Note: the PDK is modified. The flow below ran on ASAP7 with modified .lib files, in which the cells' delays, pin capacitances and power were randomly rescaled. The results are therefore not those of the original ASAP7. The other PDK files (.lef, .gds, wire RC) are unchanged.

<file path="config.mk">
export PLATFORM = asap7
export DESIGN_NAME = matricula_captura
export DESIGN_NICKNAME = d
export VERILOG_FILES = /design/src/rtl/matricula_captura.sv
export SDC_FILE = /design/constraint.sdc
export NUM_CORES = 1
export LEC_CHECK = 0
export BUFFER_PORTS_ARGS = -buffer_cell BUFx2_ASAP7_75t_R
export CORE_UTILIZATION = 52
export CORNER = WC
export DETAILED_ROUTE_END_ITERATION = 8
export GPL_TIMING_DRIVEN = 0
export PLACE_DENSITY = 0.78
export RECOVER_POWER = 100
export SYNTH_ARGS = -nofsm -noshare
export SYNTH_HDL_FRONTEND = slang
export SYNTH_SLANG_ARGS = --single-unit
export WC_NLDM_LIB_FILES = /design/modified/asap7sc7p5t_AO_RVT_SS_nldm_211120.lib /design/modified/asap7sc7p5t_INVBUF_RVT_SS_nldm_220122.lib /design/modified/asap7sc7p5t_OA_RVT_SS_nldm_211120.lib /design/modified/asap7sc7p5t_SIMPLE_RVT_SS_nldm_211120.lib /design/modified/asap7sc7p5t_SEQ_RVT_SS_nldm_220123.lib
</file>
<file path="constraint.sdc">
# times in ps, capacitances in fF
create_clock -name CLK -period 300 [get_ports CLK]
set_input_delay 30 -clock CLK [delete_from_list [all_inputs] [get_ports CLK]]
set_output_delay 30 -clock CLK [all_outputs]
set_load 1 [all_outputs]
</file>
<file path="src/rtl/matricula_captura.sv">
// Plate entry front end: assembles six keypad digits plus day of week and
// presents them to the plate checker under a valid/acknowledge handshake.
module matricula_captura #(
    parameter int unsigned DIGITS  = 6,
    parameter int unsigned TIMEOUT = 50
) (
    input  logic        CLK,
    input  logic        RST,
    input  logic [3:0]  Digito,
    input  logic        DigVal,
    input  logic        Apagar,
    input  logic [2:0]  DiaIn,
    input  logic        MatAck,
    output logic [23:0] Matricula,
    output logic [2:0]  Dia,
    output logic        MatVal,
    output logic [2:0]  Contagem,
    output logic        Ocupado,
    output logic        Erro
);

    localparam int unsigned DW = 4;
    localparam int unsigned PW = DIGITS * DW;
    localparam int unsigned SW = PW - DW;
    localparam int unsigned TW = (TIMEOUT > 1) ? $clog2(TIMEOUT) : 1;

    typedef enum logic [1:0] {IDLE, RECV, HOLD} state_t;

    state_t          state_q, state_d;
    logic [SW-1:0]   shreg_q, shreg_d;
    logic [TW-1:0]   timer_q, timer_d;
    logic [PW-1:0]   mat_q, mat_d;
    logic [2:0]      dia_q, dia_d;
    logic [2:0]      cnt_q, cnt_d;
    logic            matval_q, matval_d;
    logic            ocup_q, ocup_d;
    logic            erro_q, erro_d;

    // State and output registers
    always_ff @(posedge CLK or posedge RST) begin
        if (RST) begin
            state_q  <= IDLE;
            shreg_q  <= '0;
            timer_q  <= '0;
            mat_q    <= '0;
            dia_q    <= '0;
            cnt_q    <= '0;
            matval_q <= 1'b0;
            ocup_q   <= 1'b0;
            erro_q   <= 1'b0;
        end else begin
            state_q  <= state_d;
            shreg_q  <= shreg_d;
            timer_q  <= timer_d;
            mat_q    <= mat_d;
            dia_q    <= dia_d;
            cnt_q    <= cnt_d;
            matval_q <= matval_d;
            ocup_q   <= ocup_d;
            erro_q   <= erro_d;
        end
    end

    // Next-state and output logic
    always_comb begin
        state_d  = state_q;
        shreg_d  = shreg_q;
        timer_d  = timer_q;
        mat_d    = mat_q;
        dia_d    = dia_q;
        cnt_d    = cnt_q;
        matval_d = matval_q;
        ocup_d   = ocup_q;
        erro_d   = 1'b0;

        case (state_q)
            IDLE: begin
                if (!Apagar && DigVal) begin
                    shreg_d = SW'(Digito);
                    cnt_d   = 3'd1;
                    timer_d = '0;
                    state_d = RECV;
                end
            end
            RECV: begin
                if (Apagar) begin
                    state_d = IDLE;
                    cnt_d   = '0;
                    shreg_d = '0;
                    timer_d = '0;
                end else if (DigVal) begin
                    timer_d = '0;
                    if (cnt_q < 3'(DIGITS - 1)) begin
                        shreg_d = {shreg_q[SW-DW-1:0], Digito};
                        cnt_d   = cnt_q + 3'd1;
                    end else if (DiaIn == 3'd0) begin
                        erro_d  = 1'b1;
                        state_d = IDLE;
                        cnt_d   = '0;
                        shreg_d = '0;
                    end else begin
                        mat_d    = {shreg_q, Digito};
                        dia_d    = DiaIn;
                        matval_d = 1'b1;
                        ocup_d   = 1'b1;
                        cnt_d    = 3'(DIGITS);
                        state_d  = HOLD;
                    end
                end else if (timer_q == TW'(TIMEOUT - 1)) begin
                    erro_d  = 1'b1;
                    state_d = IDLE;
                    cnt_d   = '0;
                    shreg_d = '0;
                    timer_d = '0;
                end else begin
                    timer_d = timer_q + 1'b1;
                end
            end
            HOLD: begin
                // Plate is frozen here; only the checker's acknowledge moves on
                if (MatAck) begin
                    matval_d = 1'b0;
                    ocup_d   = 1'b0;
                    cnt_d    = '0;
                    shreg_d  = '0;
                    timer_d  = '0;
                    state_d  = IDLE;
                end
            end
            default: state_d = IDLE;
        endcase
    end

    assign Matricula = mat_q;
    assign Dia       = dia_q;
    assign MatVal    = matval_q;
    assign Contagem  = cnt_q;
    assign Ocupado   = ocup_q;
    assign Erro      = erro_q;

endmodule
</file>
<file path="asap7_excerpts/config.mk">
# Some lines of asap7/config.mk
# A value set with ?= is a default, which the design's own settings replace.
export DONT_USE_CELLS          = *x1p*_ASAP7* *xp*_ASAP7*
export DONT_USE_CELLS          += SDF* ICG*
export IO_PLACER_H             ?= M4
export IO_PLACER_V             ?= M5
export PLACE_DENSITY ?= 0.60
export MIN_ROUTING_LAYER       ?= M2
export MIN_CLK_ROUTING_LAYER   ?= M4
export MAX_ROUTING_LAYER       ?= M7
</file>
<file path="asap7_excerpts/tech.lef">
# Some lines of asap7/lef/asap7_tech_1x_201209.lef
LAYER M1
  TYPE ROUTING ;
  DIRECTION VERTICAL ;
  PITCH 0.036 ;
  WIDTH 0.018 ;
END M1
LAYER M2
  TYPE ROUTING ;
  DIRECTION HORIZONTAL ;
  WIDTH 0.018 ;
  PITCH 0.045 0.036 ;
END M2
LAYER M3
  TYPE ROUTING ;
  DIRECTION VERTICAL ;
  PITCH 0.036 ;
  WIDTH 0.018 ;
END M3
LAYER M4
  TYPE ROUTING ;
  DIRECTION HORIZONTAL ;
  PITCH 0.048 ;
  WIDTH 0.024 ;
END M4
LAYER M5
  TYPE ROUTING ;
  DIRECTION VERTICAL ;
  PITCH 0.048 ;
  WIDTH 0.024 ;
END M5
LAYER M6
  TYPE ROUTING ;
  DIRECTION HORIZONTAL ;
  PITCH 0.064 ;
  WIDTH 0.032 ;
END M6
LAYER M7
  TYPE ROUTING ;
  DIRECTION VERTICAL ;
  PITCH 0.064 ;
  WIDTH 0.032 ;
  TYPE ROUTING ;
  DIRECTION VERTICAL ;
END M7
# Some lines of asap7/lef/asap7sc7p5t_28_R_1x_220121a.lef
SITE asap7sc7p5t
  CLASS CORE ;
  SIZE 0.054 BY 0.270 ;
END asap7sc7p5t
</file>
<file path="asap7_excerpts/setRC.tcl">
# Some lines of asap7/setRC.tcl
# Resistance in kohm and capacitance in fF, per um of wire. Final timing uses extracted values instead.
set_layer_rc -layer M2 -resistance 4.62311E-02 -capacitance 1.84542E-01
set_layer_rc -layer M3 -resistance 3.63251E-02 -capacitance 1.53955E-01
set_layer_rc -layer M4 -resistance 2.03083E-02 -capacitance 1.89434E-01
set_layer_rc -layer M5 -resistance 1.93005E-02 -capacitance 1.71593E-01
set_layer_rc -layer M6 -resistance 1.18619E-02 -capacitance 1.76146E-01
set_layer_rc -layer M7 -resistance 1.25311E-02 -capacitance 1.47030E-01
set_wire_rc -signal -resistance 3.23151E-02 -capacitance 1.73323E-01
set_wire_rc -clock -resistance 5.13971E-02 -capacitance 1.44549E-01
</file>
<file path="asap7_excerpts/modified/cells.lib">
/* Modified .lib (not the original ASAP7 values) */
/* Excerpt of the modified library that the flow read. It holds, for a selection of cell families,
   the type with the most instances after synthesis (run 1). Some cells of the worst setup path
   after layout (run 1) are included. Some of that path's arcs have their delay table, with only the
   index points near the path's slews and loads. Of an arc's conditions, only those that set its
   delay on the path are kept. The other tables are samples, cut to their first index points. Units
   and nominal conditions, the same in each file, are given once. Everything else is left out. */
/* /design/modified/asap7sc7p5t_AO_RVT_SS_nldm_211120.lib (modified) */
library (asap7sc7p5t_AO_RVT_SS_nldm_211120) {
  delay_model : table_lookup;
  capacitive_load_unit (1,ff);
  leakage_power_unit : "1pW";
  time_unit : "1ps";
  voltage_unit : "1V";
  nom_voltage : 0.63;
  lu_table_template (delay_template_7x7_x1) {
    variable_1 : input_net_transition;
    variable_2 : total_output_net_capacitance;
  }
  cell (AO32x1_ASAP7_75t_R) {
    area : 0.11664;
    leakage_power () {
      value : 2051.4;
    }
    pin (Y) {
      direction : output;
      function : "(A1 * A2 * A3) + (B1 * B2)";
      timing () {
        related_pin : "A1";
        timing_sense : positive_unate;
        timing_type : combinational;
        cell_rise (delay_template_7x7_x1) {
          index_1 ("5, 10");
          index_2 ("0.72, 1.44, 2.88");
          values ( \
            "19.7788, 23.3736, 29.657", \
            "20.6109, 24.2149, 30.4769" \
          );
        }
      }
    }
    pin (A1) {
      direction : input;
      capacitance : 0.63042;
      rise_capacitance : 0.626543;
      fall_capacitance : 0.63042;
    }
    pin (A2) {
      direction : input;
      capacitance : 0.516853;
      rise_capacitance : 0.516853;
      fall_capacitance : 0.513232;
    }
    pin (A3) {
      direction : input;
      capacitance : 0.582058;
      rise_capacitance : 0.582058;
      fall_capacitance : 0.576901;
    }
    pin (B1) {
      direction : input;
      capacitance : 0.560779;
      rise_capacitance : 0.560779;
      fall_capacitance : 0.560462;
    }
    pin (B2) {
      direction : input;
      capacitance : 0.503677;
      rise_capacitance : 0.503677;
      fall_capacitance : 0.49802;
    }
  }
}
/* /design/modified/asap7sc7p5t_INVBUF_RVT_SS_nldm_220122.lib (modified) */
library (asap7sc7p5t_INVBUF_RVT_SS_nldm_211120) {
  lu_table_template (delay_template_7x7_x1) {
    variable_1 : input_net_transition;
    variable_2 : total_output_net_capacitance;
  }
  cell (BUFx3_ASAP7_75t_R) {
    area : 0.08748;
    leakage_power () {
      value : 3818.95;
    }
    pin (Y) {
      direction : output;
      function : "A";
    }
    pin (A) {
      direction : input;
      capacitance : 0.658232;
      rise_capacitance : 0.658175;
      fall_capacitance : 0.658232;
    }
  }
  cell (BUFx6f_ASAP7_75t_R) {
    area : 0.1458;
    pin (Y) {
      direction : output;
      function : "A";
      timing () {
        related_pin : "A";
        timing_sense : positive_unate;
        timing_type : combinational;
        cell_fall (delay_template_7x7_x1) {
          index_1 ("10, 20, 40");
          index_2 ("5.76, 11.52");
          values ( \
            "23.4873, 28.066", \
            "26.3979, 31.0272", \
            "32.0589, 36.664" \
          );
        }
      }
    }
    pin (A) {
      direction : input;
      capacitance : 1.25355;
      rise_capacitance : 1.25355;
      fall_capacitance : 1.25218;
    }
  }
  cell (INVx1_ASAP7_75t_R) {
    area : 0.04374;
    leakage_power () {
      value : 629.371;
    }
    pin (Y) {
      direction : output;
      function : "!A";
      timing () {
        related_pin : "A";
        timing_sense : negative_unate;
        timing_type : combinational;
        cell_rise (delay_template_7x7_x1) {
          index_1 ("5, 10, 20");
          index_2 ("0.72, 1.44");
          values ( \
            "7.65074, 11.2599", \
            "9.01323, 12.6473", \
            "11.7117, 15.4222" \
          );
        }
      }
    }
    pin (A) {
      direction : input;
      capacitance : 0.549828;
      rise_capacitance : 0.549828;
      fall_capacitance : 0.549206;
    }
  }
}
/* /design/modified/asap7sc7p5t_OA_RVT_SS_nldm_211120.lib (modified) */
library (asap7sc7p5t_OA_RVT_SS_nldm_211120) {
  lu_table_template (delay_template_7x7_x1) {
    variable_1 : input_net_transition;
    variable_2 : total_output_net_capacitance;
  }
  power_lut_template (power_template_7x7_x1) {
    variable_1 : input_transition_time;
    variable_2 : total_output_net_capacitance;
  }
  cell (OA21x2_ASAP7_75t_R) {
    area : 0.10206;
    leakage_power () {
      value : 2645.42;
    }
    pin (Y) {
      direction : output;
      function : "(A1 * B) + (A2 * B)";
      timing () {
        related_pin : "B";
        timing_sense : positive_unate;
        timing_type : combinational;
        when : "(A1 * !A2)";
        cell_rise (delay_template_7x7_x1) {
          index_1 ("20, 40");
          index_2 ("1.44, 2.88");
          values ( \
            "28.1904, 32.8254", \
            "32.15, 36.7823" \
          );
        }
      }
      internal_power () {
        related_pin : "B";
        when : "(!A1 * A2)";
        rise_power (power_template_7x7_x1) {
          index_1 ("5, 10, 20");
          index_2 ("1.44, 2.88, 5.76");
          values ( \
            "0.119759, 0.12502, 0.129921", \
            "0.118083, 0.123159, 0.128145", \
            "0.115253, 0.119849, 0.124828" \
          );
        }
      }
    }
    pin (A1) {
      direction : input;
      capacitance : 0.482225;
      rise_capacitance : 0.477831;
      fall_capacitance : 0.482225;
    }
    pin (A2) {
      direction : input;
      capacitance : 0.510349;
      rise_capacitance : 0.510349;
      fall_capacitance : 0.509616;
    }
    pin (B) {
      direction : input;
      capacitance : 0.499712;
      rise_capacitance : 0.499712;
      fall_capacitance : 0.494014;
    }
  }
}
/* /design/modified/asap7sc7p5t_SIMPLE_RVT_SS_nldm_211120.lib (modified) */
library (asap7sc7p5t_SIMPLE_RVT_SS_nldm_211120) {
  lu_table_template (delay_template_7x7_x1) {
    variable_1 : input_net_transition;
    variable_2 : total_output_net_capacitance;
  }
  power_lut_template (power_template_7x7_x1) {
    variable_1 : input_transition_time;
    variable_2 : total_output_net_capacitance;
  }
  cell (AND3x1_ASAP7_75t_R) {
    area : 0.08748;
    leakage_power () {
      value : 2261.7;
    }
    pin (Y) {
      direction : output;
      function : "(A * B * C)";
      timing () {
        related_pin : "A";
        timing_sense : positive_unate;
        timing_type : combinational;
        cell_rise (delay_template_7x7_x1) {
          index_1 ("5, 10");
          index_2 ("0.72, 1.44, 2.88");
          values ( \
            "19.4178, 22.9502, 29.0783", \
            "20.1508, 23.6623, 29.808" \
          );
        }
      }
    }
    pin (A) {
      direction : input;
      capacitance : 0.526721;
      rise_capacitance : 0.525164;
      fall_capacitance : 0.526721;
    }
    pin (B) {
      direction : input;
      capacitance : 0.490688;
      rise_capacitance : 0.490688;
      fall_capacitance : 0.481905;
    }
    pin (C) {
      direction : input;
      capacitance : 0.489929;
      rise_capacitance : 0.489929;
      fall_capacitance : 0.479449;
    }
  }
  cell (NAND2x1_ASAP7_75t_R) {
    area : 0.08748;
    leakage_power () {
      value : 1621.64;
    }
    pin (Y) {
      direction : output;
      function : "(!A) + (!B)";
      timing () {
        related_pin : "B";
        timing_sense : negative_unate;
        timing_type : combinational;
        cell_rise (delay_template_7x7_x1) {
          index_1 ("20, 40");
          index_2 ("0.72, 1.44, 2.88");
          values ( \
            "17.0216, 21.6501, 30.9109", \
            "22.4123, 28.5061, 38.0458" \
          );
        }
      }
      internal_power () {
        related_pin : "B";
        rise_power (power_template_7x7_x1) {
          index_1 ("5, 10, 20");
          index_2 ("0.72, 1.44, 2.88");
          values ( \
            "0.125416, 0.129338, 0.132192", \
            "0.120265, 0.125177, 0.128579", \
            "0.116265, 0.118914, 0.123874" \
          );
        }
      }
    }
    pin (A) {
      direction : input;
      capacitance : 1.27636;
      rise_capacitance : 1.27636;
      fall_capacitance : 1.23154;
    }
    pin (B) {
      direction : input;
      capacitance : 1.27573;
      rise_capacitance : 1.27561;
      fall_capacitance : 1.27573;
    }
  }
  cell (NOR2x1_ASAP7_75t_R) {
    area : 0.08748;
    leakage_power () {
      value : 1961.17;
    }
    pin (Y) {
      direction : output;
      function : "(!A * !B)";
      timing () {
        related_pin : "A";
        timing_sense : negative_unate;
        timing_type : combinational;
        cell_rise (delay_template_7x7_x1) {
          index_1 ("5, 10");
          index_2 ("0.72, 1.44, 2.88");
          values ( \
            "15.0603, 20.0824, 30.017", \
            "16.8229, 21.8823, 31.8577" \
          );
        }
      }
    }
    pin (A) {
      direction : input;
      capacitance : 1.09064;
      rise_capacitance : 1.05919;
      fall_capacitance : 1.09064;
    }
    pin (B) {
      direction : input;
      capacitance : 1.10856;
      rise_capacitance : 1.10856;
      fall_capacitance : 1.10656;
    }
  }
  cell (OR3x1_ASAP7_75t_R) {
    area : 0.08748;
    leakage_power () {
      value : 925.34;
    }
    pin (Y) {
      direction : output;
      function : "(A) + (B) + (C)";
    }
    pin (A) {
      direction : input;
      capacitance : 0.532704;
      rise_capacitance : 0.532704;
      fall_capacitance : 0.531986;
    }
    pin (B) {
      direction : input;
      capacitance : 0.495576;
      rise_capacitance : 0.48918;
      fall_capacitance : 0.495576;
    }
    pin (C) {
      direction : input;
      capacitance : 0.496081;
      rise_capacitance : 0.487415;
      fall_capacitance : 0.496081;
    }
  }
  cell (OR4x1_ASAP7_75t_R) {
    area : 0.10206;
    pin (Y) {
      direction : output;
      function : "(A) + (B) + (C) + (D)";
      timing () {
        related_pin : "A";
        timing_sense : positive_unate;
        timing_type : combinational;
        cell_fall (delay_template_7x7_x1) {
          index_1 ("10, 20, 40");
          index_2 ("1.44, 2.88, 5.76");
          values ( \
            "43.8759, 51.6515, 64.5143", \
            "45.1787, 52.9606, 65.8569", \
            "48.9203, 56.6869, 69.5633" \
          );
        }
      }
    }
    pin (A) {
      direction : input;
      capacitance : 0.537368;
      rise_capacitance : 0.537368;
      fall_capacitance : 0.534635;
    }
    pin (B) {
      direction : input;
      capacitance : 0.494584;
      rise_capacitance : 0.488377;
      fall_capacitance : 0.494584;
    }
    pin (C) {
      direction : input;
      capacitance : 0.490677;
      rise_capacitance : 0.483009;
      fall_capacitance : 0.490677;
    }
    pin (D) {
      direction : input;
      capacitance : 0.509198;
      rise_capacitance : 0.499832;
      fall_capacitance : 0.509198;
    }
  }
  cell (TIEHIx1_ASAP7_75t_R) {
    area : 0.04374;
    leakage_power () {
      value : 1.39936;
    }
    pin (H) {
      direction : output;
      function : "1";
    }
  }
  cell (XOR2x2_ASAP7_75t_R) {
    area : 0.16038;
    leakage_power () {
      value : 5068.96;
    }
    pin (Y) {
      direction : output;
      function : "(A * !B) + (!A * B)";
      timing () {
        related_pin : "A";
        timing_sense : positive_unate;
        timing_type : combinational;
        when : "!B";
        cell_rise (delay_template_7x7_x1) {
          index_1 ("5, 10");
          index_2 ("1.44, 2.88, 5.76");
          values ( \
            "23.0016, 27.2531, 34.5783", \
            "24.0158, 28.2582, 35.5783" \
          );
        }
      }
    }
    pin (A) {
      direction : input;
      capacitance : 0.906563;
      rise_capacitance : 0.838352;
      fall_capacitance : 0.906563;
    }
    pin (B) {
      direction : input;
      capacitance : 0.964237;
      rise_capacitance : 0.964237;
      fall_capacitance : 0.955673;
    }
  }
}
/* /design/modified/asap7sc7p5t_SEQ_RVT_SS_nldm_220123.lib (modified) */
library (asap7sc7p5t_SEQ_RVT_SS_nldm_220123) {
  lu_table_template (delay_template_7x7) {
    variable_1 : input_net_transition;
    variable_2 : total_output_net_capacitance;
  }
  power_lut_template (passive_power_template_7x1) {
    variable_1 : input_transition_time;
  }
  cell (DFFASRHQNx1_ASAP7_75t_R) {
    area : 0.37908;
    leakage_power () {
      value : 3523.86;
    }
    pin (QN) {
      direction : output;
      function : "IQN";
      timing () {
        related_pin : "CLK";
        timing_sense : non_unate;
        timing_type : rising_edge;
        cell_fall (delay_template_7x7) {
          index_1 ("40, 80, 160");
          index_2 ("1.44, 2.88, 5.76, 11.52");
          values ( \
            "77.6218, 88.4237, 104.027, 128.892", \
            "86.0214, 96.824, 112.444, 137.312", \
            "97.9268, 108.726, 124.347, 149.231" \
          );
        }
      }
    }
    pin (CLK) {
      direction : input;
      capacitance : 0.559837;
      rise_capacitance : 0.559837;
      fall_capacitance : 0.559081;
      internal_power () {
        when : "(!D * !RESETN * !SETN * !QN)";
        rise_power (passive_power_template_7x1) {
          index_1 ("5, 10, 20");
          values ( \
            "0.114625, 0.113776, 0.112431" \
          );
        }
      }
    }
    pin (D) {
      direction : input;
      capacitance : 0.680876;
      rise_capacitance : 0.680876;
      fall_capacitance : 0.672984;
    }
    pin (RESETN) {
      direction : input;
      capacitance : 0.908192;
      rise_capacitance : 0.908192;
      fall_capacitance : 0.904375;
    }
    pin (SETN) {
      direction : input;
      capacitance : 1.32407;
      rise_capacitance : 1.32407;
      fall_capacitance : 1.32341;
    }
    ff (IQN,IQNN) {
      clear : "!SETN";
      clocked_on : "CLK";
      next_state : "!D";
      preset : "!RESETN";
    }
  }
}
</file>
Results with the modified .lib:
== Yosys cells after proc, flatten, opt, wreduce, memory -nomap -nowiden ==
Index checks and enable logic that the tools add are counted.
Storage, ports and cells
  flip-flop bits (word level): 60
  input bits: 12
  output and inout bits: 33
  logic and storage cells: 80
Cells by class
  add/sub/neg operators: 2
  order comparisons: 1
  equal/unequal tests: 12
  multiplexer cells: 42
  bitwise logic cells: 3
  reduce and logical (&&, ||, !) cells: 12
Operators by type and width (count)
  $mux 20: 7
  $pmux 20 s3: 1
  $mux 6: 5
  $mux 3: 7
  $pmux 6 s3: 1
  $mux 2: 7
  $ne 2x2->1 const B: 6
  $mux 1: 11
  $reduce_and 5->1: 2
  $pmux 3 s3: 1
  $ne 4x4->1 const B: 2
  $reduce_and 4->1: 2
  $add 6x1->6 const B: 1
  $eq 6x6->1 const B: 1
  $pmux 2 s3: 1
  $reduce_and 6->1: 1
  $ne 5x5->1 const B: 1
  $add 3x1->3 const B: 1
  $logic_not 3->1: 1
  $lt 3x3->1 const B: 1
  $not 1->1: 3
  $reduce_and 3->1: 1
  $reduce_bool 3->1: 1
  $eq 2x1->1 const B: 1
  other kinds (6): 6

== Depth between registers and ports, before layout ==
Gate-level depths: netlist (run 1).
  word-level depth: 6
  mapped depth: 8
  gate-level depth less buffers: 5

== Least setup slack after synthesis (run 1) ==
Ideal clock, no wire load.
  path kind: reg2reg
  start point: register state_q[0]
  end point: register shreg_q[10]
  library setup time: 29.4 ps
  arrival: 288.8 ps
  data required time: 270.6 ps
  setup slack: -18.3 ps
  stages on the path, launching flop included: 8
  buffers on the path: 2
  period minus slack after synthesis: 318.3 ps
  cell sequence: DFFASRHQNx1 > INVx1 > AND4x1 > AND3x1 > BUFx6f > NOR2x2 > BUFx6f > OAI22x1
Between the ends
  word-level cells in the longest chain between the ends: 3
  elaborated cells on any way between the ends: 10
  classes of those cells: 6 x eq/ne; 1 x mux; 3 x reduce/logical
Ends and longest elaborated chain
  from (decl): RTL line 29  | state_t state_q, state_d;
  from (signal assigned): RTL line 52  | state_q <= state_d;
  $eq 2x1->1, or another cell as far along: RTL line 76  | case (state_q)
  $ne 5x5->1 (no line), or another cell as far along
  $reduce_and 5->1 (no line)
  to (signal assigned): RTL line 53  | shreg_q <= shreg_d;
  to (decl): RTL line 30  | logic [SW-1:0] shreg_q, shreg_d;
Several ways; a longest one is shown, not always the timed one.
A chain may end at the register's enable or synchronous reset.

== Worst setup path in the final report (run 1) ==
  start point: register state_q[0]
  end point: register dia_q[0] (netlist: Dia[0])
Between the ends
  word-level cells in the longest chain between the ends: 2
Ends and longest elaborated chain
  $eq 2x1->1: RTL line 76
  $reduce_and 5->1 (no line)
  to (signal assigned): RTL line 56  | dia_q <= dia_d;
  to (decl): RTL line 33  | logic [2:0] dia_q, dia_d;
No other way between the ends.

== Cells and area after synthesis (run 1), for the excerpt's cell types ==
Instances and area
  DFFASRHQNx1: count 60, area 22.745 sq um
  INVx1: count 45, area 1.968 sq um
  OA21x2: count 31, area 3.164 sq um
  NAND2x1: count 30, area 2.624 sq um
  OR3x1: count 7, area 0.612 sq um
  AND3x1: count 6, area 0.525 sq um
  AO32x1: count 5, area 0.583 sq um
  BUFx3: count 5, area 0.437 sq um
  BUFx6f: count 4, area 0.583 sq um
  OR4x1: count 4, area 0.408 sq um
  XOR2x2: count 2, area 0.321 sq um
  NOR2x1: count 2, area 0.175 sq um
  TIEHIx1: count 1, area 0.044 sq um
  types not in the excerpt (15): count 47, area 5.715 sq um
  all cells: count 249, area 39.905 sq um

== Slew, load and delay along the final worst setup path (run 1) ==
Extracted parasitics: loads include the wires, and delays are computed at the effective capacitance, not at the whole load.
Start of the path
  path kind: reg2reg
  clock arrival at the launching flip-flop: 77.0 ps
Arcs
  DFFASRHQNx1: arc CLK->QN, edges rise->fall, wire delay to the input 0.0 ps, input transition 41.2 ps, fanout 3, output load 2.95 fF, cell delay 88.9 ps
  BUFx3: arc A->Y, edges fall->fall, wire delay to the input 0.3 ps, input transition 46.5 ps, fanout 2, output load 1.05 fF, cell delay 31.0 ps
  OR4x1: arc A->Y, edges fall->fall, wire delay to the input 0.1 ps, input transition 10.1 ps, fanout 2, output load 1.61 fF, cell delay 44.7 ps
  OR3x1: arc B->Y, edges fall->fall, wire delay to the input 0.3 ps, input transition 24.7 ps, fanout 2, output load 2.14 fF, cell delay 43.4 ps
  BUFx6f: arc A->Y, edges fall->fall, wire delay to the input 0.2 ps, input transition 25.9 ps, fanout 8, output load 8.90 fF, cell delay 29.7 ps
  NAND2x1: arc B->Y, edges fall->rise, wire delay to the input 1.9 ps, input transition 20.7 ps, fanout 1, output load 0.64 fF, cell delay 16.6 ps
  OA21x2: arc B->Y, edges rise->rise, wire delay to the input 0.1 ps, input transition 25.1 ps, fanout 1, output load 0.84 fF, cell delay 27.3 ps
At the end point
  arrival: 361.6 ps
  data required time: 355.2 ps
  setup slack: -6.4 ps

Results with the modified .lib:
==> results of run 1 <==
==> cell families (layout without fill, tap and decap cells) <==
| group | Yosys count | after routing | share of synthesized area |
|---|---|---|---|
| flip-flops | 60 | 60 | 0.570 |
| other | 1 | 60 | 0.00110 |
| XOR/XNOR | 2 | 2 | 0.00804 |
| AND/OR/NAND/NOR | 60 | 60 | 0.139 |
| buffers and inverters | 59 | 165 | 0.0851 |
| AO/OA/AOI/OAI | 67 | 67 | 0.197 |
==> per-layer routing <==
| layer | vias up | GRT usage | part of all wire |
|---|---|---|---|
| M3 | 146 | 0.163 | 0.51 |
| M4 | 34 | 0.0316 | 0.090 |
| M2 | 1559 | 0.161 | 0.36 |
| M7 | - | 0 | 0 |
| M1 | 1079 | - | - |
| M6 | 0 | 0 | 0 |
| M5 | 0 | 0.0347 | 0.045 |
==> worst paths after layout <==
check,startpoint,endpoint
max in group asynchronous,RST,state_q[1]$_DFFE_PP0P_
min in group asynchronous,RST,timer_q[2]$_DFFE_PP0P_
worst max register to register,state_q[0]$_DFFE_PP0P_,Dia[0]$_DFFE_PP0P_
worst min-delay path,Digito[1],shreg_q[1]$_DFFE_PP0P_
worst max-delay path,state_q[0]$_DFFE_PP0P_,Dia[0]$_DFFE_PP0P_
worst min register to register,Ocupado$_DFFE_PP0P_,Ocupado$_DFFE_PP0P_
==> registers in the layout (all words and copies together) (netlist names) <==
register   count
Erro           1
state_q        2
Contagem       3
Dia            3
Ocupado        1
timer_q        6
shreg_q       20
Matricula     24
==> cells in the final DEF (no fill, tap or decap), drive strengths merged <==
| cell | Yosys | final |
|---|---|---|
| TIEHI | 1 | 60 |
| INV | 45 | 46 |
| AND4 | 2 | 2 |
| OA21 | 31 | 31 |
| AND2 | 1 | 1 |
| AO21 | 3 | 3 |
| AND3 | 6 | 6 |
| AO32 | 5 | 5 |
| AO211 | 1 | 1 |
| DFFASRHQN | 60 | 60 |
| OAI21 | 6 | 6 |
| OR3 | 7 | 7 |
| OR2 | 5 | 5 |
| NOR2 | 3 | 3 |
| NAND2 | 30 | 30 |
| OA211 | 2 | 2 |
| OAI22 | 16 | 16 |
| OR5 | 1 | 1 |
| BUF | 14 | 119 |
| AND5 | 1 | 1 |
| OR4 | 4 | 4 |
| AOI21 | 3 | 3 |
| XOR2 | 2 | 2 |
==> metrics by stage <==
stage	setup slack (ps)	TNS [ps]	cell area [µm²]
floorplan	-14.8	-156	42.5
global placement	-72.0	-5089	47.6
detailed placement	-38.5	-981	47.9
CTS	-0.543	-1.01	52.2
global route	-10.9	-237	53.1
finish	-6.44	-21.3	53.1
==> critical path: stages (launching register included) <==
cell and delay (ps):
DFFASRHQNx1 89, BUFx3 31, OR4x1 45, OR3x1 43, BUFx6f 30, NAND2x1 17, OA21x2 27
==> power groups by stage <==
stage | clock network (mW) | registers (mW) | logic (mW)
floorplan | 0 | 0.113 | 0.0852
global placement | 0 | 0.116 | 0.119
CTS | 0.111 | 0.113 | 0.130
detailed placement | 0 | 0.116 | 0.121
finish | 0.111 | 0.113 | 0.132
global route | 0.117 | 0.115 | 0.141
==> layout make-up <==
class                   instances  share of cell area
plain buffers                  13              0.0297
inverters                      45              0.0379
multi-input cells             129               0.261
flip-flops and latches         60               0.428
clock buffers                  13              0.0211
tie cells                      60              0.0494
repair buffers                 93               0.135
clock inverters                 1             0.00165
well taps                      64              0.0352
==> repair_timing <==
item / 4_1_cts / 5_1_grt
endpoints found under the setup margin: 53 / 32
endpoints found under the hold margin: 43 / 10
hold buffers: 19 / 1
setup buffers: 18 / 10
resized for setup: 9 / 10
pin swaps: 7 / 8
cloned: 0 / 1
==> run summary, run 1 <==
Die ar. -> 116 µm²
Kind of end point of the critical path -> register
Fin. max-slew vios -> 30
Vias in the first global route -> 2,694
Crit-path max FO -> 8
Die Y -> 10.8 µm
Max-Cap Viols -> 0
Post-synth top area share -> 0.570
Combinational power share -> 0.371
Area of the multi-input gates -> 13.9 µm²
Routability cong. -> 0.532
Final hold violation count -> 0
HPWL Detailed -> 474 µm
Clock Latency Late Sink -> 78 ps
Crit path DAT -> 362 ps
Ys async rst share -> 1.00
P per Cell Area -> 6720 nW/µm²
Clock root buffer -> BUFx2
Routed WL -> 712 µm
Leading cell types by total area after synthesis -> DFFASRHQNx1 (57%), OA21x2 (7.9%), NAND2x1 (6.6%)
CTS tree -> done
Die width -> 10.8 µm
Number of iterations in the first detailed-routing pass -> 3
Wire per inst -> 1.49 µm
Fmax -> 3260 MHz
# nets final -> 423
Synth top cells by count -> DFFASRHQNx1 (60), INVx1 (45), OA21x2 (31), NAND2x1 (30), OAI22x1 (16)
Fillers -> 379
Outcome -> finished with violations
Area growth, synth to finish -> 33.0%
Via count -> 2,818
Clock power frac -> 0.311
Worst Setup Path Type -> register to register
Initial Util -> 0.531
Fin crit share -> 1.02
Power, Total -> 357 µW
Iteration-0 DRC count of the detailed router -> 36
M3 routed WL -> 361 µm
Number of routed nets with antenna violations -> 0
Total grt overflow -> 0
Row Count -> 32
Setup Viol. Count Final -> 7
M4 WL -> 64 µm
CTS max path bufs -> 2
CP Data Required Time -> 355 ps
H-tree levels -> 3
IO Port Bufs -> 44
Post-Syn Instances -> 249
Flops & latches, synth -> 60
TritonCTS Buffers -> 9
Placed Instances -> 417
Worst Hold Slack -> 12.2 ps
Drc violations -> 0
Final worst setup slack -> -6.44 ps
Max transition margin -> -0.0941
Final cell count without fillers -> 478
Hold Path Class -> input port to register
Failing checks -> slew limit, setup timing
Worst VDD drop -> 0.00215 V
Top-count cell post-synth -> DFFASRHQNx1
Mapped Area -> 39.9 µm²
Core ar. -> 75.1 µm²
GR Util All Layers -> 0.0793
Avg Cell Area, Syn -> 0.160 µm²
Seq/Total Area, Yosys -> 0.570
Final Skew -> 7.28 ps
Slew @ Worst Pin -> 350 ps
Sw frac -> 0.453
Min Tclk post-route -> 306 ps
IO Pins -> 45
FF-to-FF setup slack -> -6 ps
Ratio of cells with drive above 1 in the final layout -> 0.411
Final Util -> 0.707
RSZ-0062 raised after global routing -> true
Hold depth -> 4
Vias/cell -> 5.90
CTS sink count -> 60
Yosys warnings -> 1
Register Area -> 22.7 µm²
Number of cells on the worst reg-to-reg path -> 6
Ys flop type -> DFFASRHQNx1
Largest net degree at the start of global routing -> 33
Sequential power share -> 0.317
Cell variety after synth -> 28
Worst setup SP type -> register
Int Pwr -> 194 µW
WL M2 -> 254 µm
Yosys top cell by area -> DFFASRHQNx1
Leak -> 650 nW
P_sw -> 161 µW
Antenna diode instance count -> 0
Clock Pin Slew Worst Setup and Hold Paths -> 43 ps
Global-route wire length before repair -> 1160 µm
Note: power is estimated with default switching activity, not from simulation.
==> inputs of run 2 (changes only) <==
Settings changed: RECOVER_POWER 100 to 25.
Results with the modified .lib:
==> run 2 against run 1 <==
  * The flow still finishes with violations (slew limit, setup timing)
  * Power up 0.23%
  * Die area unchanged
  * Critical path depth unchanged
  * Critical path type unchanged
  * First-iteration DRC count down 11%
  * Via count down 0.28%
  * Sequential share of layout area down 0.20 points
  * Sequential power about the same
  * Register-to-register slack about the same
==> run summary, run 2 (synthesis gave the netlist of run 1 again) <==
Commonest non-fill, non-tap cell in the layout -> BUFx2
Hold Path Origin -> Digito[1]
Final worst setup slack -> -6.40 ps (+0.0361 ps)
Final Skew -> 7.32 ps (+0.0361 ps)
Crit path DAT -> 361 ps (about the same)
Setup Viol. Count Final -> 5 (-2)
Global-route wire length before repair -> 1160 µm (unchanged)
H-tree levels -> 3 (unchanged)
CTS sink count -> 60 (unchanged)
IO Pins -> 45 (unchanged)
Outcome -> finished with violations
DP Worst Slack -> -38.5 ps (unchanged)
M4 WL -> 62 µm (-3.1%)
Routability cong. -> 0.532 (unchanged)
# nets final -> 423 (unchanged)
CTS tree -> done
Combinational power share -> 0.373 (+0.002)
Worst VDD drop -> 0.00215 V (about the same)
Core ar. -> 75.1 µm² (unchanged)
M3 routed WL -> 364 µm (+0.83%)
Int Pwr -> 195 µW (+0.36%)
P per Cell Area -> 6700 nW/µm² (-0.24%)
Routed WL -> 713 µm (+0.14%)
Power, Total -> 357 µW (+0.23%)
Sequential power share -> 0.317 (about the same)
Bufs and invs on worst path -> 2 (unchanged)
Clock power frac -> 0.310 (about the same)
Reg-to-Reg Start -> state_q[0]$_DFFE_PP0P_
Vias in the first global route -> 2,694 (unchanged)
IO Port Bufs -> 44 (unchanged)
TritonCTS Buffers -> 9 (unchanged)
Iteration-0 DRC count of the detailed router -> 32 (-11%)
Via count -> 2,810 (-0.28%)
Worst-path cell chain -> BUFx3, OR4x1, OR3x1, BUFx6f, NAND2x1, OA21x2
Wire per inst -> 1.49 µm (+0.14%)
Fin crit share -> 1.02 (about the same)
Final hold violation count -> 0 (unchanged)
Drc violations -> 0 (unchanged)
CP max stage cell -> DFFASRHQNx1
Clock Pin Slew Worst Setup and Hold Paths -> 43 ps (about the same)
Ratio of cells with drive above 1 in the final layout -> 0.411 (unchanged)
Number of iterations in the first detailed-routing pass -> 3 (unchanged)
Max transition margin -> -0.164 (-0.0703)
CTS max path bufs -> 2 (unchanged)
Most frequent cells in the layout -> BUFx2 (91), DFFASRHQNx1 (60), TIEHIx1 (60), INVx1 (42), OA21x2 (31)
Min Tclk post-route -> 306 ps (-0.0361 ps)
Hold Path Class -> input port to register
Max-Cap Viols -> 0 (unchanged)
Die ar. -> 116 µm² (unchanged)
Critical Path Source -> state_q[0]$_DFFE_PP0P_
Leak -> 660 nW (+1.6%)
Row Count -> 32 (unchanged)
Fin. max-slew vios -> 30 (unchanged)
Vias/cell -> 5.88 (-0.28%)
P_sw -> 162 µW (about the same)
Max FFs per register -> 24 (unchanged)
Failing checks -> slew limit, setup timing
WL M2 -> 255 µm (+0.39%)
GR Util All Layers -> 0.0793 (unchanged)
Worst Setup Path Type -> register to register
Crit-path max FO -> 8 (unchanged)
Crit path largest cell delay -> 89 ps (about the same)
Area growth, synth to finish -> 33.7%
Kind of end point of the critical path -> register
Antenna diode instance count -> 0 (unchanged)
RSZ-0062 raised after global routing -> true
CP Data Required Time -> 355 ps (about the same)
Die width -> 10.8 µm (unchanged)
Largest net degree at the start of global routing -> 33 (unchanged)
Worst setup SP type -> register
Sw frac -> 0.452 (-0.000759)
Delay-heaviest family, CP -> simple AND/OR/NAND/NOR gates
Clock root buffer -> BUFx2
Slew @ Worst Pin -> 373 ps (+22.5 ps)
HPWL Detailed -> 474 µm (unchanged)
Clock Latency Late Sink -> 78 ps (about the same)
Total grt overflow -> 0 (unchanged)
Fmax -> 3260 MHz (about the same)
Number of routed nets with antenna violations -> 0 (unchanged)
Die Y -> 10.8 µm (unchanged)
Initial Util -> 0.531 (unchanged)
-- run 2: timing repair --
item                       CTS  global route
setup endpoints to repair   53            32
gates resized for setup      9            10
hold buffers                19             1
setup buffers               18            10
gates cloned                 0             1
pin swaps                    7             8
hold endpoints to repair    43            10
-- run 2: routing by layer --
layer / share of wire / global-route usage / up-vias
M1: - / - / 1079
M2: 0.36 / 0.161 / 1559
M3: 0.51 / 0.163 / 140
M4: 0.087 / 0.0316 / 32
M5: 0.042 / 0.0347 / 0
M6: 0 / 0 / 0
M7: 0 / 0 / -
-- run 2: through the flow --
step	area [µm²]	setup TNS, ps	instances	utilization	hold slack [ps]
after CTS	52.2	-1.01	467	0.694	0.259
after floorplan	42.5	-156	308	-	35.8
after global routing	53.3	-55.2	478	0.710	5.98
after global placement	47.6	-5089	416	0.633	58.6
final	53.3	-18.9	478	0.710	12.3
after detailed placement	47.9	-981	417	0.638	58.5
-- run 2: final timing paths --
| kind | cells after the start | endpoint | slack, ps |
|---|---|---|---|
| setup / recovery | 6 | Dia[0]$_DFFE_PP0P_ | -6 |
| hold / removal | 4 | shreg_q[1]$_DFFE_PP0P_ | 12 |
| setup reg to reg | 6 | Dia[0]$_DFFE_PP0P_ | -6 |
| hold reg to reg | 1 | Ocupado$_DFFE_PP0P_ | 61 |
| max in group asynchronous | 5 | shreg_q[7]$_DFFE_PP0P_ | 47 |
| min in group asynchronous | 4 | timer_q[2]$_DFFE_PP0P_ | 99 |
-- run 2: power by group through the flow --
| stage | sequential [mW] | combinational (mW) | clock (mW) |
|---|---|---|---|
| after floorplan | 0.113 | 0.0852 | 0 |
| after global placement | 0.116 | 0.119 | 0 |
| after detailed placement | 0.116 | 0.121 | 0 |
| after CTS | 0.113 | 0.130 | 0.111 |
| after global routing | 0.115 | 0.142 | 0.117 |
| final | 0.113 | 0.133 | 0.111 |
-- run 2: worst register-to-register path, stage delays in order (launching register included) --
cell and delay [ps]:
DFFASRHQNx1 89, BUFx3 31, OR4x1 45, OR3x1 44, BUFx6f 30, NAND2x1 19
OA21x2 27
-- run 2: final cells by class --
class | count | area, µm²
Buffer | 13 | 1.59
Multi-Input combinational cell | 129 | 13.9
Sequential cell | 60 | 22.7
Tap cell | 64 | 1.87
Clock buffer | 13 | 1.12
Clock inverter | 1 | 0.0875
Tie cell | 60 | 2.62
Timing Repair Buffer | 93 | 7.42
Fill cell | 378 | 21.8
Inverter | 45 | 2.01
==> inputs of run 3 (changes only) <==
Settings changed: SETUP_SLACK_MARGIN from default to 20.0.
Results with the modified .lib:
==> run 3 against run 2 <==
  * The flow finishes with violations (setup timing)
  * Die area unchanged
  * Worst setup slack lost 1.8 ps
  * Combinational power about the same
  * Flip-flop and latch count unchanged
  * Via count is 0.11% higher
  * Clock power rose by 5%
  * Sequential share of layout area is 0.13 points higher
  * Global-route usage up 0.065 points
  * Cell count down 0.63%
  * Critical endpoint is now timer_q[4]$_DFFE_PP0P_
==> run summary, run 3 (synthesis gave the netlist of run 1 again) <==
Placed Instances -> 418 (+0.24%)
GR Util All Layers -> 0.0799 (+0.000654)
CP max stage cell -> DFFASRHQNx1
Antenna diode instance count -> 0 (unchanged)
R2R Path End -> timer_q[4]$_DFFE_PP0P_
Vias/cell -> 5.92 (+0.74%)
Via count -> 2,813 (+0.11%)
RSZ-0062 raised after global routing -> true
Commonest non-fill, non-tap cell in the layout -> BUFx2
Power, Total -> 365 µW (+2.0%)
Worst VDD drop -> 0.00263 V (+23%)
Max FFs per register -> 24 (unchanged)
Leak -> 643 nW (-2.5%)
Final Skew -> 8.59 ps (+1.27 ps)
Final Util -> 0.708 (-0.00214)
Final worst setup slack -> -8.24 ps (-1.84 ps)
HPWL Detailed -> 481 µm (+1.6%)
IO Pins -> 45 (unchanged)
Fmax -> 3240 MHz (-0.60%)
Routability cong. -> 0.544 (+2.3%)
Die width -> 10.8 µm (unchanged)
Total grt overflow -> 0 (unchanged)
Setup Viol. Count Final -> 6 (+1)
Crit-path max FO -> 5 (-3)
Die Y -> 10.8 µm (unchanged)
CP Data Required Time -> 357 ps (+2 ps)
Ratio of cells with drive above 1 in the final layout -> 0.401 (-0.00917)
Final hold violation count -> 0 (unchanged)
Total Neg Setup Slack -> -18.4 ps (+0.504 ps)
Fin. max-slew vios -> 0 (-100%)
P per Cell Area -> 6860 nW/µm² (+2.3%)
Reg-to-Reg Start -> state_q[0]$_DFFE_PP0P_
Number of routed nets with antenna violations -> 0 (unchanged)
Largest net degree at the start of global routing -> 28 (-15%)
Core ar. -> 75.1 µm² (unchanged)
Most frequent cells in the layout -> BUFx2 (87), DFFASRHQNx1 (60), TIEHIx1 (60), INVx1 (44), OA21x2 (31)
Routed WL -> 687 µm (-3.6%)
TritonCTS Buffers -> 9 (unchanged)
Worst Setup Path Type -> register to register
Vias in the first global route -> 2,714 (+0.74%)
CTS sink count -> 60 (unchanged)
Slew @ Worst Pin -> 174 ps (-199 ps)
CTS max path bufs -> 2 (unchanged)
Outcome -> finished with violations
IO Port Bufs -> 44 (unchanged)
Clock Pin Slew Worst Setup and Hold Paths -> 46 ps (+3 ps)
Min Tclk post-route -> 308 ps (+1.84 ps)
Row Count -> 32 (unchanged)
Die ar. -> 116 µm² (unchanged)
Crit path DAT -> 365 ps (+4 ps)
Fillers -> 349 (-7.7%)
Hold Path Origin -> Digito[1]
Area growth, synth to finish -> 33.2%
Clock Latency Late Sink -> 79 ps (about the same)
H-tree levels -> 3 (unchanged)
DP Worst Slack -> -40.4 ps (-1.88 ps)
Max transition margin -> 0.456 (+0.621)
Initial Util -> 0.531 (unchanged)
Hold Crit Endpoint -> shreg_q[1]$_DFFE_PP0P_
Drc violations -> 0 (unchanged)
# nets final -> 418 (-1.2%)
Crit path largest cell delay -> 85 ps (-4 ps)
Max-Cap Viols -> 0 (unchanged)
Number of cells on the worst reg-to-reg path -> 6 (unchanged)
Iteration-0 DRC count of the detailed router -> 61 (+91%)
Hold Path Class -> input port to register
Wire per inst -> 1.45 µm (-3.0%)
Number of iterations in the first detailed-routing pass -> 4 (+1)
Global-route wire length before repair -> 1170 µm (+1.0%)
FF-to-FF setup slack -> -8 ps (-2 ps)
Worst setup SP type -> register
Worst-path cell chain -> BUFx3, OA211x2, BUFx6f, OR3x1, XOR2x2, AND2x2
CTS tree -> done
Final cell count without fillers -> 475 (-0.63%)
Kind of end point of the critical path -> register
Clock root buffer -> BUFx2
Failing checks -> setup timing
Hold depth -> 4 (unchanged)
Fin crit share -> 1.03 (+0.00613)
==> run 3: cell types whose count changed in the layout (fill, tap and decap cells not counted), sizes merged <==
| cell | previous run | this run |
|---|---|---|
| BUF | 119 | 114 |
| INV | 46 | 48 |
==> run 3: layer usage <==
metal  routed length [µm]  global-route usage
M7                      0                   0
M6                      0                   0
M5                     30              0.0369
M4                     57              0.0265
M3                    353               0.162
M2                    245               0.169
==> run 3: area by class of cell <==
cell class	count	area [µm²]	area share
Buffer	14	1.74	0.0326
Clock buffer	13	1.08	0.0203
Clock inverter	3	0.277	0.00521
Inverter	45	1.98	0.0373
Multi-Input combinational cell	129	13.9	0.261
Sequential cell	60	22.7	0.428
Tap cell	64	1.87	0.0351
Tie cell	60	2.62	0.0494
Timing Repair Buffer	87	7.00	0.132
==> run 3: repair_timing <==
item,in CTS,in global routing
hold endpoints to repair,30,9
hold buffers,21,2
pin swaps,12,7
gates cloned,2,0
gates resized for setup,16,6
setup endpoints to repair,55,59
setup buffers,15,1
==> run 3: worst max-delay path by stage <==
stage / endpoint / cells past startpoint / from / slack [ps]
6_report: timer_q[4]$_DFFE_PP0P_ / 6 / state_q[0]$_DFFE_PP0P_ / -8
2_1_floorplan: shreg_q[10]$_DFFE_PP0P_ / 7 / state_q[0]$_DFFE_PP0P_ / -15
3_5_place_dp: shreg_q[13]$_DFFE_PP0P_ / 7 / state_q[0]$_DFFE_PP0P_ / -40
4_1_cts: timer_q[4]$_DFFE_PP0P_ / 6 / state_q[0]$_DFFE_PP0P_ / -4
5_1_grt: timer_q[4]$_DFFE_PP0P_ / 6 / state_q[0]$_DFFE_PP0P_ / -12
3_3_place_gp: shreg_q[10]$_DFFE_PP0P_ / 7 / state_q[0]$_DFFE_PP0P_ / -35
==> run 3: metrics by stage <==
step	instance area, µm²	hold WS [ps]
detailed placement	48.3	52.3
global placement	47.7	58.8
finish	53.2	12.8
global route	53.2	5.25
CTS	53.0	1.20
floorplan	42.6	35.8
==> run 3: where the power goes <==
group	total [mW]	internal [mW]	switching (mW)
sequential	0.113	0.0947	0.0182
clock	0.117	0.0378	0.0792
combinational	0.135	0.0653	0.0688
total	0.365	0.198	0.166
==> run 3: worst max-delay path, delay by kind of cell (launching register included) <==
family | cells | cell delay [ps]
compound gates | 1 | 44
xor+xnor | 1 | 38
buf+inv | 2 | 55
flops | 1 | 85
simple gates | 2 | 64
